<file path="src/rtl/debug_dump_tx.sv">
// debug_dump_tx
//   Transmit side of the debug link. Once the pipeline has halted, the
//   processor state is serialized into the UART transmitter as one
//   fixed-order frame, with every word sent MSB first:
//     PC, cycle count, reg[0..31], and optionally mem[0..2^NB_MEM-1].
//
//   Build option:
//     DEBUG_DUMP_MEM_EN - when defined, the data-memory section is sent
//                         (648-byte frame). When undefined, the frame ends
//                         after reg[31] (136 bytes) and the memory read
//                         port outputs are tied to 0.
//
//   Ports:
//     i_clock            system clock, rising edge
//     i_reset            asynchronous active-low reset
//     i_start            dump request, sampled only in IDLE
//     i_program_counter  PC, captured on start
//     i_cant_cycles      executed-cycle count, captured on start
//     i_reg_data         register bank read data (1-cycle synchronous read)
//     i_mem_data         data memory read data (1-cycle synchronous read)
//     i_tx_done          UART byte-sent pulse
//     o_addr_reg         register read address
//     o_ctrl_read_reg    register bank read enable / debug override
//     o_addr_mem         data memory read address
//     o_ctrl_read_mem    data memory debug read enable
//     o_tx_start         one-cycle UART start pulse
//     o_tx_data          byte to transmit, held until i_tx_done
//     o_busy             high while a frame is in progress
//     o_done             one-cycle pulse after the final byte
module debug_dump_tx #(
  parameter int NB_DATA = 32,
  parameter int NB_REG  = 5,
  parameter int NB_MEM  = 7
) (
  input  logic               i_clock,
  input  logic               i_reset,
  input  logic               i_start,
  input  logic [NB_DATA-1:0] i_program_counter,
  input  logic [NB_DATA-1:0] i_cant_cycles,
  input  logic [NB_DATA-1:0] i_reg_data,
  input  logic [NB_DATA-1:0] i_mem_data,
  input  logic               i_tx_done,
  output logic [NB_REG-1:0]  o_addr_reg,
  output logic               o_ctrl_read_reg,
  output logic [NB_MEM-1:0]  o_addr_mem,
  output logic               o_ctrl_read_mem,
  output logic               o_tx_start,
  output logic [7:0]         o_tx_data,
  output logic               o_busy,
  output logic               o_done
);

  typedef enum logic [3:0] {
    IDLE,
    SEND_PC,
    SEND_CYC,
    REQ_REG,
    WAIT_REG,
    SEND_REG,
`ifdef DEBUG_DUMP_MEM_EN
    REQ_MEM,
    WAIT_MEM,
    SEND_MEM,
`endif
    DONE
  } state_t;

  state_t              state;
  logic [NB_DATA-1:0]  cyc_q;
  logic [NB_DATA-1:0]  sh_q;      // remaining bytes of the current word, MSB aligned
  logic [1:0]          byte_cnt;
  logic [NB_REG-1:0]   reg_idx;
  logic                in_send;
  logic                tx_ack;
  logic                word_last;

`ifdef DEBUG_DUMP_MEM_EN
  logic [NB_MEM-1:0]   mem_idx;
  assign o_addr_mem = mem_idx;
`else
  logic                unused_mem;
  assign o_addr_mem      = '0;
  assign o_ctrl_read_mem = 1'b0;
  assign unused_mem      = ^i_mem_data;
`endif

  assign o_addr_reg = reg_idx;

  // A done pulse only counts once the start pulse has dropped, so a
  // done coincident with o_tx_start is ignored.
  always_comb begin
    in_send = 1'b0;
    case (state)
      SEND_PC, SEND_CYC, SEND_REG: in_send = 1'b1;
`ifdef DEBUG_DUMP_MEM_EN
      SEND_MEM:                    in_send = 1'b1;
`endif
      default:                     in_send = 1'b0;
    endcase
    tx_ack    = in_send && !o_tx_start && i_tx_done;
    word_last = (byte_cnt == 2'd3);
  end

  always_ff @(posedge i_clock or negedge i_reset) begin
    if (!i_reset) begin
      state           <= IDLE;
      cyc_q           <= '0;
      sh_q            <= '0;
      byte_cnt        <= '0;
      reg_idx         <= '0;
      o_ctrl_read_reg <= 1'b0;
`ifdef DEBUG_DUMP_MEM_EN
      mem_idx         <= '0;
      o_ctrl_read_mem <= 1'b0;
`endif
      o_tx_start      <= 1'b0;
      o_tx_data       <= '0;
      o_busy          <= 1'b0;
      o_done          <= 1'b0;
    end else begin
      o_tx_start <= 1'b0;
      o_done     <= 1'b0;

      // Bytes 1..3 of a word come from the shift register in every SEND
      // state; the word-boundary action is state specific below.
      if (tx_ack) begin
        byte_cnt <= byte_cnt + 2'd1;
        if (!word_last) begin
          o_tx_start <= 1'b1;
          o_tx_data  <= sh_q[NB_DATA-1 -: 8];
          sh_q       <= sh_q << 8;
        end
      end

      case (state)
        IDLE: begin
          if (i_start) begin
            cyc_q      <= i_cant_cycles;
            sh_q       <= i_program_counter << 8;
            o_tx_data  <= i_program_counter[NB_DATA-1 -: 8];
            o_tx_start <= 1'b1;
            o_busy     <= 1'b1;
            byte_cnt   <= '0;
            reg_idx    <= '0;
`ifdef DEBUG_DUMP_MEM_EN
            mem_idx    <= '0;
`endif
            state      <= SEND_PC;
          end
        end

        SEND_PC: begin
          if (tx_ack && word_last) begin
            sh_q       <= cyc_q << 8;
            o_tx_data  <= cyc_q[NB_DATA-1 -: 8];
            o_tx_start <= 1'b1;
            state      <= SEND_CYC;
          end
        end

        SEND_CYC: begin
          if (tx_ack && word_last) begin
            o_ctrl_read_reg <= 1'b1;
            state           <= REQ_REG;
          end
        end

        REQ_REG: state <= WAIT_REG;

        WAIT_REG: begin
          sh_q       <= i_reg_data << 8;
          o_tx_data  <= i_reg_data[NB_DATA-1 -: 8];
          o_tx_start <= 1'b1;
          state      <= SEND_REG;
        end

        SEND_REG: begin
          if (tx_ack && word_last) begin
            if (reg_idx == '1) begin
              o_ctrl_read_reg <= 1'b0;
`ifdef DEBUG_DUMP_MEM_EN
              o_ctrl_read_mem <= 1'b1;
              state           <= REQ_MEM;
`else
              o_busy          <= 1'b0;
              o_done          <= 1'b1;
              state           <= DONE;
`endif
            end else begin
              reg_idx <= reg_idx + 1'b1;
              state   <= REQ_REG;
            end
          end
        end

`ifdef DEBUG_DUMP_MEM_EN
        REQ_MEM: state <= WAIT_MEM;

        WAIT_MEM: begin
          sh_q       <= i_mem_data << 8;
          o_tx_data  <= i_mem_data[NB_DATA-1 -: 8];
          o_tx_start <= 1'b1;
          state      <= SEND_MEM;
        end

        SEND_MEM: begin
          if (tx_ack && word_last) begin
            if (mem_idx == '1) begin
              o_ctrl_read_mem <= 1'b0;
              o_busy          <= 1'b0;
              o_done          <= 1'b1;
              state           <= DONE;
            end else begin
              mem_idx <= mem_idx + 1'b1;
              state   <= REQ_MEM;
            end
          end
        end
`endif

        // i_start is not looked at here; the next dump is taken from IDLE.
        DONE: state <= IDLE;

        default: state <= IDLE;
      endcase
    end
  end

endmodule

</file>
<file path="config.mk">
export PLATFORM = asap7
export DESIGN_NAME = debug_dump_tx
export DESIGN_NICKNAME = d
export VERILOG_FILES = /design/src/rtl/debug_dump_tx.sv
export SDC_FILE = /design/constraint.sdc
export NUM_CORES = 1
export LEC_CHECK = 0
export BUFFER_PORTS_ARGS = -buffer_cell BUFx2_ASAP7_75t_R
export CAP_MARGIN = 15
export CORE_ASPECT_RATIO = 2
export CORE_MARGIN = 0.75
export CORE_UTILIZATION = 55
export CORNER = TC
export CTS_BUF_LIST = BUFx2_ASAP7_75t_R
export DETAILED_ROUTE_END_ITERATION = 12
export PLACE_DENSITY = 0.94
export SYNTH_ARGS = -nofsm -noshare
export SYNTH_HDL_FRONTEND = slang
export SYNTH_SLANG_ARGS = --single-unit
</file>
<file path="constraint.sdc">
# times in ps, capacitances in fF
create_clock -name i_clock -period 410 [get_ports i_clock]
set_input_delay 82 -clock i_clock [delete_from_list [all_inputs] [get_ports i_clock]]
set_output_delay 82 -clock i_clock [all_outputs]
set_load 5 [all_outputs]
</file>
# == Word-level counts from Yosys, hierarchy flattened ==
# Cells that the tools add are included.
# totals
regBits,87
latch_bits,0
mem_bits_rw,0
romBits,0
in_bits,132
output_inout_bits,25
elab_cells,76
memories,0
# op_classes
n_addsub,2
multipliers,0
n_div,0
n_lt_le_gt_ge,0
n_eq_ne,13
shifts,0
n_mux,38
bitwise_logic,0
reduce_logical,13
# op_table
cell,n
$mux W32,4
$pmux W32 S3,1
$mux W8,4
$pmux W4 S6,1
$pmux W8 S3,1
$mux W4,4
$reduce_and A4 Y1,4
$mux W5,3
$mux W1,12
$ne A2 B2 Y1 const B,6
$pmux W5 S2,1
$eq A4 B2 Y1 const B,2
$eq A4 B3 Y1 const B,2
$mux W2,3
$add A5 B1 Y5 const B,1
$eq A5 B5 Y1 const B,1
$eq A4 B1 Y1 const B,1
$logic_not A4 Y1,1
$pmux W1 S2,2
$reduce_bool A2 Y1,2
$logic_and A1 B1 Y1,3
$mux W3,1
$pmux W1 S3,1
$reduce_or A3 Y1,1
4 further kinds,4

# == Depth between registers and ports, before layout ==
# Gate-level depths: netlist of the first run.
# depth
word_depth,8
ltp_mapped,8
ltp_nobuf,5

# == Worst setup path before layout of the first run ==
# No wires, ideal clock.
# synth_timing
path_type,input-to-reg
startpoint,input port i_tx_done
endpoint,register sh_q[0]
setup_ps,21.0
arrival_time_ps,241.1
t_required_ps,389.0
setup_slack_ps,147.8
cell_stages,7
path_buffers,2
cell_sequence,AND2x4 > AND5x2 > OR2x6 > BUFx12f > OR2x6 > BUFx12f > NOR2x2
# synth_via
elab_chain_cells,4
elab_cells_between_ends,6
cone_classes,mux (4); reduce/logical (2)
# synth_lines
item,line,source
"start, declared",42,"input logic i_tx_done,"
$logic_and A1 B1 Y1 (*),100,tx_ack = in_send && !o_tx_start && i_tx_done;
$mux W32 / $logic_and A1 B1 Y1 (equally long branches),"126, 153",
"$mux W32, on equally long branches","153, 137",
$pmux W32 S3 (*),135,case (state)
"end signal, assigned",131,sh_q <= sh_q << 8;
"end signal, assigned",139,sh_q <= i_program_counter << 8;
"end signal, assigned",154,sh_q <= cyc_q << 8;
"end, declared",70,logic [NB_DATA-1:0] sh_q;
# Every way passes the cells marked *; elsewhere a longest branch is shown, timed or not.
# A chain may end at the register's enable or synchronous reset.

# == Worst setup path in the final report of the first run ==
# layout_timing
startpoint,register state[0]
endpoint,register sh_q[24]
# layout_via
elab_chain_cells,8
elab_cells_between_ends,14
cone_classes,eq/ne (4); mux (5); reduce/logical (5)
# layout_lines
item,line,source
"start, declared",68,state_t state;
"start signal, assigned",106,state <= IDLE;
"start signal, assigned",148,state <= SEND_PC;
"start signal, assigned",157,state <= SEND_CYC;
"$eq A4 B3 Y1, or another cell as far along",93,case (state)
$reduce_or A3 Y1,93,
$mux W1,93,
$logic_and A1 B1 Y1 (2 in a row),100,
$mux W32 / $logic_and A1 B1 Y1 (equally long branches),"126, 153",
"$mux W32, on equally long branches","153, 137",
$pmux W32 S3 (*),135,
# Marks and branches as above.

==> impl_results.md, run 1 <==
* Die Y at 17.2 um
* Post-synthesis compound-gate area fraction at 26.0%
* Placed cells at 732
* Outcome: completed
* Overflow after GRT at 0
* M3 wire len at 807 um
* Post-Route WL at 1480 um
* TritonCTS clock tree: done
* Vias at 4,949
* Library cells used by synthesis at 30
* Adder-Cell Fraction of Synth Area at 0%
* Worst slack at placement at 86.1 ps
* Fin crit share at 83.5%
* Simple-gate share of the synthesized area at 15.6%
* Largest family of logic cells by synthesized area: compound AO/OA/AOI/OAI gates
* CP Data Arrival Time at 393 ps
* R2r startpoint: state[0]
* # setup viols final at 0
* Drt wl/cell at 1.98 um
* Worst-Skew Late Latency at 68 ps
* PnR worst setup slack at 67.6 ps
* Hold buffer count at CTS at 0
* Setup Skew at 6.58 ps
* Post-CTS Resized at 0
* Final net count at 761
* RSZ-0062 raised after global routing: no
* Fin Setup TNS at 0 ps
* Largest net degree at the start of global routing at 51
* # Post-CTS Setup Buffers at 0
* First-pass GRT wire length at 2320 um
* Die ar. at 161 um^2
* Starting DRC count in detailed routing at 87
* DR WL M4 at 127 um
* CP required at 461 ps
* R2r setup slk at 68 ps
* Clock slew at reported path FFs at 42 ps
* Seq/Total Area, Yosys at 48.0%
* HP Class: in2async
* Initial Util at 56.3%
* Syn avg cell area at 0.154 um^2
* Die X at 9.36 um
* Fillers at 608
* Worst slew margin at 42.9%
* Xor/xnor cell area share of the yosys netlist at 0.236%
* Core area at 121 um^2
* I/O pin count at 157
* Leakage at 55.7 nW
* Reg2reg path depth at 6
* Fmax at 2.92 GHz
* Cell Pwr Density at 13,700 nW/um^2
* Crit path kind: reg2reg
* M2 Wirelength at 406 um
* IO Port Bufs at 116
* DRC at 0
* Vias/cell at 6.62
* Worst slew pin tran at 183 ps
* Share of layout cells above drive strength 1 at 41.6%
* TritonCTS sink count at 86
* Minimum period implied by the final worst setup slack at 342 ps
* Routed Antenna Nets at 0
* CP Capture Type: flop
* Number of global-route vias before repair at 4,952
* Hold Vio Cnt, Final at 0
* CTS Buffer Depth at 2
* Ys Warns at 1
* Area Overhead vs Synth at 19.7%
* Max Cap Viol at 0
* Biggest registers after layout: cyc_q: 32 flops, sh_q: 32 flops, o_tx_data: 8 flops
* H-tree Lvls at 3
* Startpoint Class: flop
* Crit path max fanout at 20
* GR Util All Layers at 11.5%
* Worst R2R End: sh_q[24]
* Final Wtd Congestion at 0.583
* Max Transition Viols Final at 0
* CTS Buf Count at 9
* Clk root buf: BUFx2
* Maximum VDD drop at 4.64 mV
* Core Rows at 57
* Post-Layout Cell Count at 748
* Ant diodes at 0
* Hpwl dp at 1120 um
* Cell area after synthesis at 67.9 um^2
* Mapped Cells at 441
* DRT Pass-1 Iters at 4
* Seq cells post-synth at 86
[where the power goes]
group	switching [mW]	internal, mW
clock network	0.0859	0.0284
logic	0.289	0.256
registers	0.0754	0.381
total	0.451	0.665
[kinds of logic (layout without fill, tap and decap cells)]
group	Yosys count	in the layout
other	2	94
DFF	86	86
buffers and inverters	92	193
and+or+nand+nor	109	109
xor gates and xnor gates	1	1
AOI/OAI and AO/OA	151	151
[metrics by stage]
stage / area [um^2] / power (mW) / hold WS (ps) / utilization [%]
after floorplan: 71.9 / 0.961 / 59.4 / -
after global placement: 80.1 / 0.992 / 62.5 / 66.4
after detailed placement: 80.1 / 1.00 / 64.2 / 66.4
after CTS: 81.2 / 1.11 / 27.7 / 67.4
after global routing: 81.2 / 1.15 / 23.0 / 67.4
final: 81.2 / 1.12 / 23.6 / 67.4
[synth_stat cells (all sizes together)]
master,number,area (um^2)
INV,54,2.39
AND4,4,0.423
OR2,5,0.612
BUF,38,4.37
XOR2,1,0.160
AO222,32,5.60
OA211,2,0.233
OR4,2,0.204
AND5,1,0.292
NOR2,12,1.57
OR3,6,0.525
AND2,35,3.12
AND3,3,0.262
TIEHI,1,0.0437
OA21,5,0.510
NAND2,41,3.59
OAI21,3,0.350
TIELO,1,0.0437
DFFASRHQN,86,32.6
AOI21,34,3.97
AO21,75,7.01
[critical path, cell delays in order (launching register included)]
cell,delay [ps]
DFFASRHQNx1,88
INVx1,29
NAND2x1,36
AOI21x1,69
BUFx6f,52
AOI21x1,20
AO21x2,26
[layout make-up]
type                       instances  area (um^2)  area share (%)
inverter                          54         2.39            2.94
tap                              114         3.32            4.09
multi-input combinational        261         28.4            35.0
sequential                        86         32.6            40.1
tie                               94         4.11            5.06
clock buffer                       9        0.656           0.808
clock inverter                     7        0.496           0.610
timing repair buffer             123         9.20            11.3
[worst max-delay path by stage]
stage | start | end
floorplan | i_tx_done | sh_q[0]
global placement | state[0] | sh_q[24]
detailed placement | state[0] | sh_q[24]
CTS | state[0] | sh_q[24]
global route | state[0] | sh_q[24]
finish | state[0] | sh_q[24]
[per-layer routing]
metal / part of all wire [%] / track usage (%) / vias to the layer above
M7: 0 / 0 / -
M2: 27 / 21.3 / 2657
M4: 8.6 / 2.37 / 118
M3: 54 / 25.4 / 387
M1: - / - / 1787
M5: 9.5 / 7.02 / 0
M6: 0 / 0 / 0
[cells in the final DEF (no fill, tap or decap), drive strengths merged, types with 8 or more instances in the layout]
master / n
BUF: 132
DFFASRHQN: 86
TIEHI: 86
AO21: 75
INV: 61
NAND2: 41
AND2: 35
AOI21: 34
AO222: 32
NOR2: 12
TIELO: 8
(Power assumes the default switching activity.)
==> run 2, diff against run 1 <==
--- a/config.mk
+++ b/config.mk
@@ -9,11 +9,11 @@
 export CAP_MARGIN = 15
 export CORE_ASPECT_RATIO = 2
 export CORE_MARGIN = 0.75
-export CORE_UTILIZATION = 55
+export CORE_UTILIZATION = 54
 export CORNER = TC
 export CTS_BUF_LIST = BUFx2_ASAP7_75t_R
 export DETAILED_ROUTE_END_ITERATION = 12
-export PLACE_DENSITY = 0.94
+export PLACE_DENSITY = 0.93
 export SYNTH_ARGS = -nofsm -noshare
 export SYNTH_HDL_FRONTEND = slang
 export SYNTH_SLANG_ARGS = --single-unit
==> constraint.sdc (replaced) <==
# times in ps, capacitances in fF
create_clock -name i_clock -period 340 [get_ports i_clock]
set_input_delay 68 -clock i_clock [delete_from_list [all_inputs] [get_ports i_clock]]
set_output_delay 68 -clock i_clock [all_outputs]
set_load 5 [all_outputs]
==> run 2 against run 1 <==
Effect of this change: combinational power rose by 22%; first-iteration DRC count rose by 17%; die area is 1.6% higher; clock power rose by 20%; via count up 0.20%; critical path type unchanged.
==> impl_results.md, run 2 (synthesis results as in run 1) <==
* Fillers at 666
* First-pass GRT wire length at 2300 um
* Final core utilization at 66.3%
* Routed Antenna Nets at 0
* Die ar. at 164 um^2
* Most common cell after layout, fill and taps aside: BUFx2
* Post-CTS Resized at 0
* Placed cells at 737
* IO Port Bufs at 116
* Area Overhead vs Synth at 20.6%
* DRC at 0
* Worst-Skew Late Latency at 67 ps
* DRT Pass-1 Iters at 4
* Vias at 4,959
* HP Class: in2async
* Max Cap Viol at 0
* TritonCTS sink count at 86
* H-tree Lvls at 3
* Share of layout cells above drive strength 1 at 41.9%
* Reg2reg path depth at 6
* GR Util M2 at 20.9%
* CTS Buf Count at 9
* Crit-path cells: INVx1, NAND2x1, AOI21x1, BUFx3, AOI21x1, AO21x2
* Largest net degree at the start of global routing at 43
* CP required at 390 ps
* Hold buffer count at CTS at 0
* Outcome: completed
* Hpwl dp at 1130 um
* Finished layout cell area at 81.8 um^2
* Post-Layout Cell Count at 753
* Fmax at 3.18 GHz
* Post-Route WL at 1460 um
* Core area at 123 um^2
* Crit path max-delay cell type: DFFASRHQNx1
* Leakage at 56.9 nW
* Worst slew pin tran at 139 ps
* TritonCTS clock tree: done
* M3 Use GR at 25.9%
* Clk root buf: BUFx2
* Overflow after GRT at 0
* Crit path largest cell delay at 86 ps
* Clock slew at reported path FFs at 44 ps
* Initial Util at 55.0%
* Max Transition Viols Final at 0
* Fin crit share at 92.4%
* Worst slack at placement at 40.3 ps
* CTS Buffer Depth at 2
* RSZ-0062 raised after global routing: no
* GR Util All Layers at 11.2%
* Fin Setup TNS at 0 ps
* GRT M4 Usage at 2.27%
* Worst R2R End: sh_q[16]
* Hold WS at 5.54 ps
* Starting DRC count in detailed routing at 102
* Worst Path Buf+Inv at 2
* CP Data Arrival Time at 364 ps
* Overall power at 1.35 mW
* Minimum period implied by the final worst setup slack at 314 ps
* R2r startpoint: state[0]
* PnR worst setup slack at 25.9 ps
* Ant diodes at 0
* # Post-CTS Setup Buffers at 0
* Core Rows at 58
* Crit path max fanout at 11
* CP Capture Type: flop
* Die Y at 17.4 um
* Biggest registers after layout: cyc_q: 32 flops, sh_q: 32 flops, o_tx_data: 8 flops
* Final Wtd Congestion at 0.599
* Number of global-route vias before repair at 4,991
* I/O pin count at 157
* Startpoint Class: flop
* Placement Cell Area at 80.7 um^2
* Drt wl/cell at 1.94 um
* Top Family by Delay on Critical Path: compound AO/OA/AOI/OAI gates
* Die X at 9.43 um
* Crit path kind: reg2reg
* Maximum VDD drop at 5.25 mV
* Gr busiest metal: M3
* Cell Pwr Density at 16,500 nW/um^2
* # setup viols final at 0
* CP most frequent cell: AOI21x1
* Vias/cell at 6.59
* Worst slew margin at 56.6%
* Hold Vio Cnt, Final at 0
* Most frequent cells in the layout: 124 x BUFx2, 86 x DFFASRHQNx1, 86 x TIEHIx1
* Setup Skew at 6.65 ps
* R2r setup slk at 26 ps
* Final net count at 764
run 2: changes by cell type in the layout (fill, tap and decap cells not counted):
cell    change
INVx4       -1
BUFx3       -2
INVx6       +1
INVx5       -1
BUFx6f      +5
INVx3       +1
run 2: layout make-up:
cell class,count,area [um^2],share of cell area (%)
sequential,86,32.6,39.8
multi-input combinational,261,28.4,34.8
timing repair buffer,126,9.75,11.9
tie,94,4.11,5.02
tap,116,3.38,4.13
inverter,54,2.39,2.92
clock buffer,9,0.656,0.802
clock inverter,7,0.496,0.606
run 2: worst reg2reg max path, delay by kind of cell, from the launching register on:
kind | cells | stage delay, ps
buffers and inverters | 2 | 80
and+or+nand+nor | 1 | 36
DFF | 1 | 86
AOI/OAI and AO/OA | 3 | 95
run 2: worst max-delay path by stage:
stage             start    endpoint  slack [ps]  cells after the start
5_1_grt        state[0]    sh_q[20]          18                      6
3_5_place_dp   state[0]    sh_q[10]          40                      6
6_report       state[0]    sh_q[16]          26                      6
4_1_cts        state[0]    sh_q[16]          30                      6
2_1_floorplan  state[0]  o_tx_start          80                      6
3_3_place_gp   state[0]    sh_q[18]          46                      6
run 2: power by group:
part / internal (mW) / switching (mW)
Sequential: 0.459 / 0.0915
Clock: 0.0342 / 0.103
Combinational: 0.313 / 0.352
run 2: metal layers:
layer / part of all wire (%) / wire length, um / up-vias
M2: 27 / 391 / 2696
M3: 58 / 849 / 368
M5: 7.2 / 105 / 0
M6: 0 / 0 / 0
M1: - / - / 1793
M4: 7.9 / 115 / 102
M7: 0 / 0 / -
==> run 3, diff against run 2 <==
--- a/config.mk
+++ b/config.mk
@@ -13,7 +13,7 @@
 export CORNER = TC
 export CTS_BUF_LIST = BUFx2_ASAP7_75t_R
 export DETAILED_ROUTE_END_ITERATION = 12
-export PLACE_DENSITY = 0.93
+export PLACE_DENSITY = 0.83
 export SYNTH_ARGS = -nofsm -noshare
 export SYNTH_HDL_FRONTEND = slang
 export SYNTH_SLANG_ARGS = --single-unit
==> run 3 against run 2 <==
Effect of this change: sequential cell count stayed put; critical endpoint is now sh_q[30]; utilization grew 0.14 points; critical path depth shrank 1; fmax grew 4.5%; critical path type unchanged; clock skew is 0.87 ps higher; design area up 0.21%; largest power group unchanged; first-iteration DRC count decreased by 3.9%; largest cell class unchanged.
==> impl_results.md, run 3 (synthesis results as in run 1) <==
* First-pass GRT wire length at 2280 um
* Ant diodes at 0
* DR WL M4 at 110 um
* M2 Wirelength at 421 um
* RSZ-0062 raised after global routing: no
* Leakage at 57.0 nW
* Max Cap Viol at 0
* Final Wtd Congestion at 0.572
* Drt wl/cell at 1.90 um
* IO Port Bufs at 116
* CTS Buffer Depth at 2
* Worst R2R End: sh_q[30]
* Area taken by multi-input logic gates at 28.4 um^2
* Fin crit share at 88.4%
* Startpoint Class: flop
* Gate power share at 48.7%
* TritonCTS sink count at 86
* Vias/cell at 6.57
* Core Rows at 58
* Most frequent cells in the layout: 125 x BUFx2, 86 x DFFASRHQNx1, 86 x TIEHIx1
* CP Capture Type: flop
* Core area at 123 um^2
* Post-Route WL at 1430 um
* Die ar. at 164 um^2
* Clock slew at reported path FFs at 46 ps
* Final core utilization at 66.4%
* Share of layout cells above drive strength 1 at 42.2%
* Minimum period implied by the final worst setup slack at 300 ps
* Worst slew margin at 72.7%
* Net Switching at 0.546 mW
* Biggest registers after layout: cyc_q: 32 flops, sh_q: 32 flops, o_tx_data: 8 flops
* I/O pin count at 157
* Sw Ratio at 40.3%
* Hold Vio Cnt, Final at 0
* Crit path max fanout at 13
* CP required at 391 ps
* Fin Setup TNS at 0 ps
* Share of total power in sequential cells at 40.5%
* DRC at 0
* Maximum VDD drop at 4.77 mV
* CP Data Arrival Time at 352 ps
* Setup Skew at 7.52 ps
* DRT Pass-1 Iters at 2
* Initial Util at 55.0%
* Most common cell after layout, fill and taps aside: BUFx2
* M3 wire len at 790 um
* Final net count at 767
* Starting DRC count in detailed routing at 98
* Fillers at 664
* Fmax at 3.33 GHz
* Crit path kind: reg2reg
* # Post-CTS Setup Buffers at 0
* Routed Antenna Nets at 0
* Max Transition Viols Final at 0
* GR Util All Layers at 11.0%
* Vias at 4,969
* Largest net degree at the start of global routing at 40
* HP Class: in2async
* H-tree Lvls at 3
* Number of global-route vias before repair at 4,950
* # setup viols final at 0
* Die Y at 17.4 um
* Reg2reg path depth at 5
* Worst-Skew Late Latency at 69 ps
* Overflow after GRT at 0
* Worst slew pin tran at 87.3 ps
* Outcome: completed
* Area Overhead vs Synth at 20.8%
* Clk root buf: BUFx2
* R2r startpoint: state[2]
* Clock power share at 10.8%
* CTS Buf Count at 9
* TritonCTS clock tree: done
* Cell Pwr Density at 16,500 nW/um^2
* Internal power at 0.808 mW
* Die X at 9.43 um
* R2r setup slk at 40 ps
* Hpwl dp at 1080 um
* Storage cell area at 32.6 um^2
==> run 3: cell count changes in the layout (fill, tap and decap cells not counted) <==
cell,before,now
BUFx2,124,125
INVx6,1,0
INVx5,0,1
INVx2,6,2
BUFx6f,7,4
BUFx3,4,9
INVx4,0,4
==> run 3: how the worst max path moves through the flow <==
stage / startpoint / to / slack, ps / depth (start not counted)
floorplan: state[0] / o_tx_start / 80 / 6
global placement: state[1] / sh_q[3] / 53 / 4
detailed placement: state[1] / sh_q[0] / 50 / 4
CTS: state[1] / sh_q[1] / 43 / 4
global route: state[1] / sh_q[0] / 33 / 4
finish: state[2] / sh_q[30] / 40 / 5
==> run 3: per-layer routing <==
layer,track usage [%],vias up,share of wire [%]
M2,20.9,2699,29
M3,24.6,358,55
M5,5.84,0,7.8
M4,2.22,113,7.7
M7,0,-,0
M1,-,1799,-
M6,0,0,0
==> run 3: what timing repair did <==
item,CTS,global route
hold buffers,1,0
resized for setup,0,0
hold endpoints to repair,21,0
==> run 3: area by class of cell <==
class	count	area share (%)
tap	116	4.12
clock buffer	9	0.800
tie	94	5.01
timing repair buffer	129	12.0
inverter	54	2.92
multi-input combinational	261	34.7
clock inverter	7	0.729
sequential	86	39.8
==> run 3: critical path, stage by stage, from the launching register on <==
cell	delay (ps)
DFFASRHQNx1	93
INVx2	27
AND3x1	61
BUFx3	46
AO222x2	35
AO21x2	18
==> run 3: per-stage QoR <==
| step | std cells | hold slack, ps | total power [mW] | area, um^2 | setup WS, ps |
|---|---|---|---|---|---|
| floorplan | 533 | 46.8 | 1.16 | 71.9 | 79.8 |
| global placement | 739 | 63.4 | 1.20 | 80.7 | 53.1 |
| detailed placement | 739 | 63.9 | 1.21 | 80.7 | 50.3 |
| CTS | 756 | 9.40 | 1.35 | 82.0 | 42.5 |
| global route | 756 | 4.11 | 1.40 | 82.0 | 32.7 |
| finish | 756 | 9.05 | 1.35 | 82.0 | 39.5 |
==> run 3: power by group through the flow <==
stage               clock (mW)  sequential (mW)  combinational (mW)
detailed placement           0            0.559               0.652
floorplan                    0            0.545               0.614
global placement             0            0.556               0.646
CTS                      0.147            0.549               0.657
global route             0.156            0.556               0.688
finish                   0.146            0.549               0.660
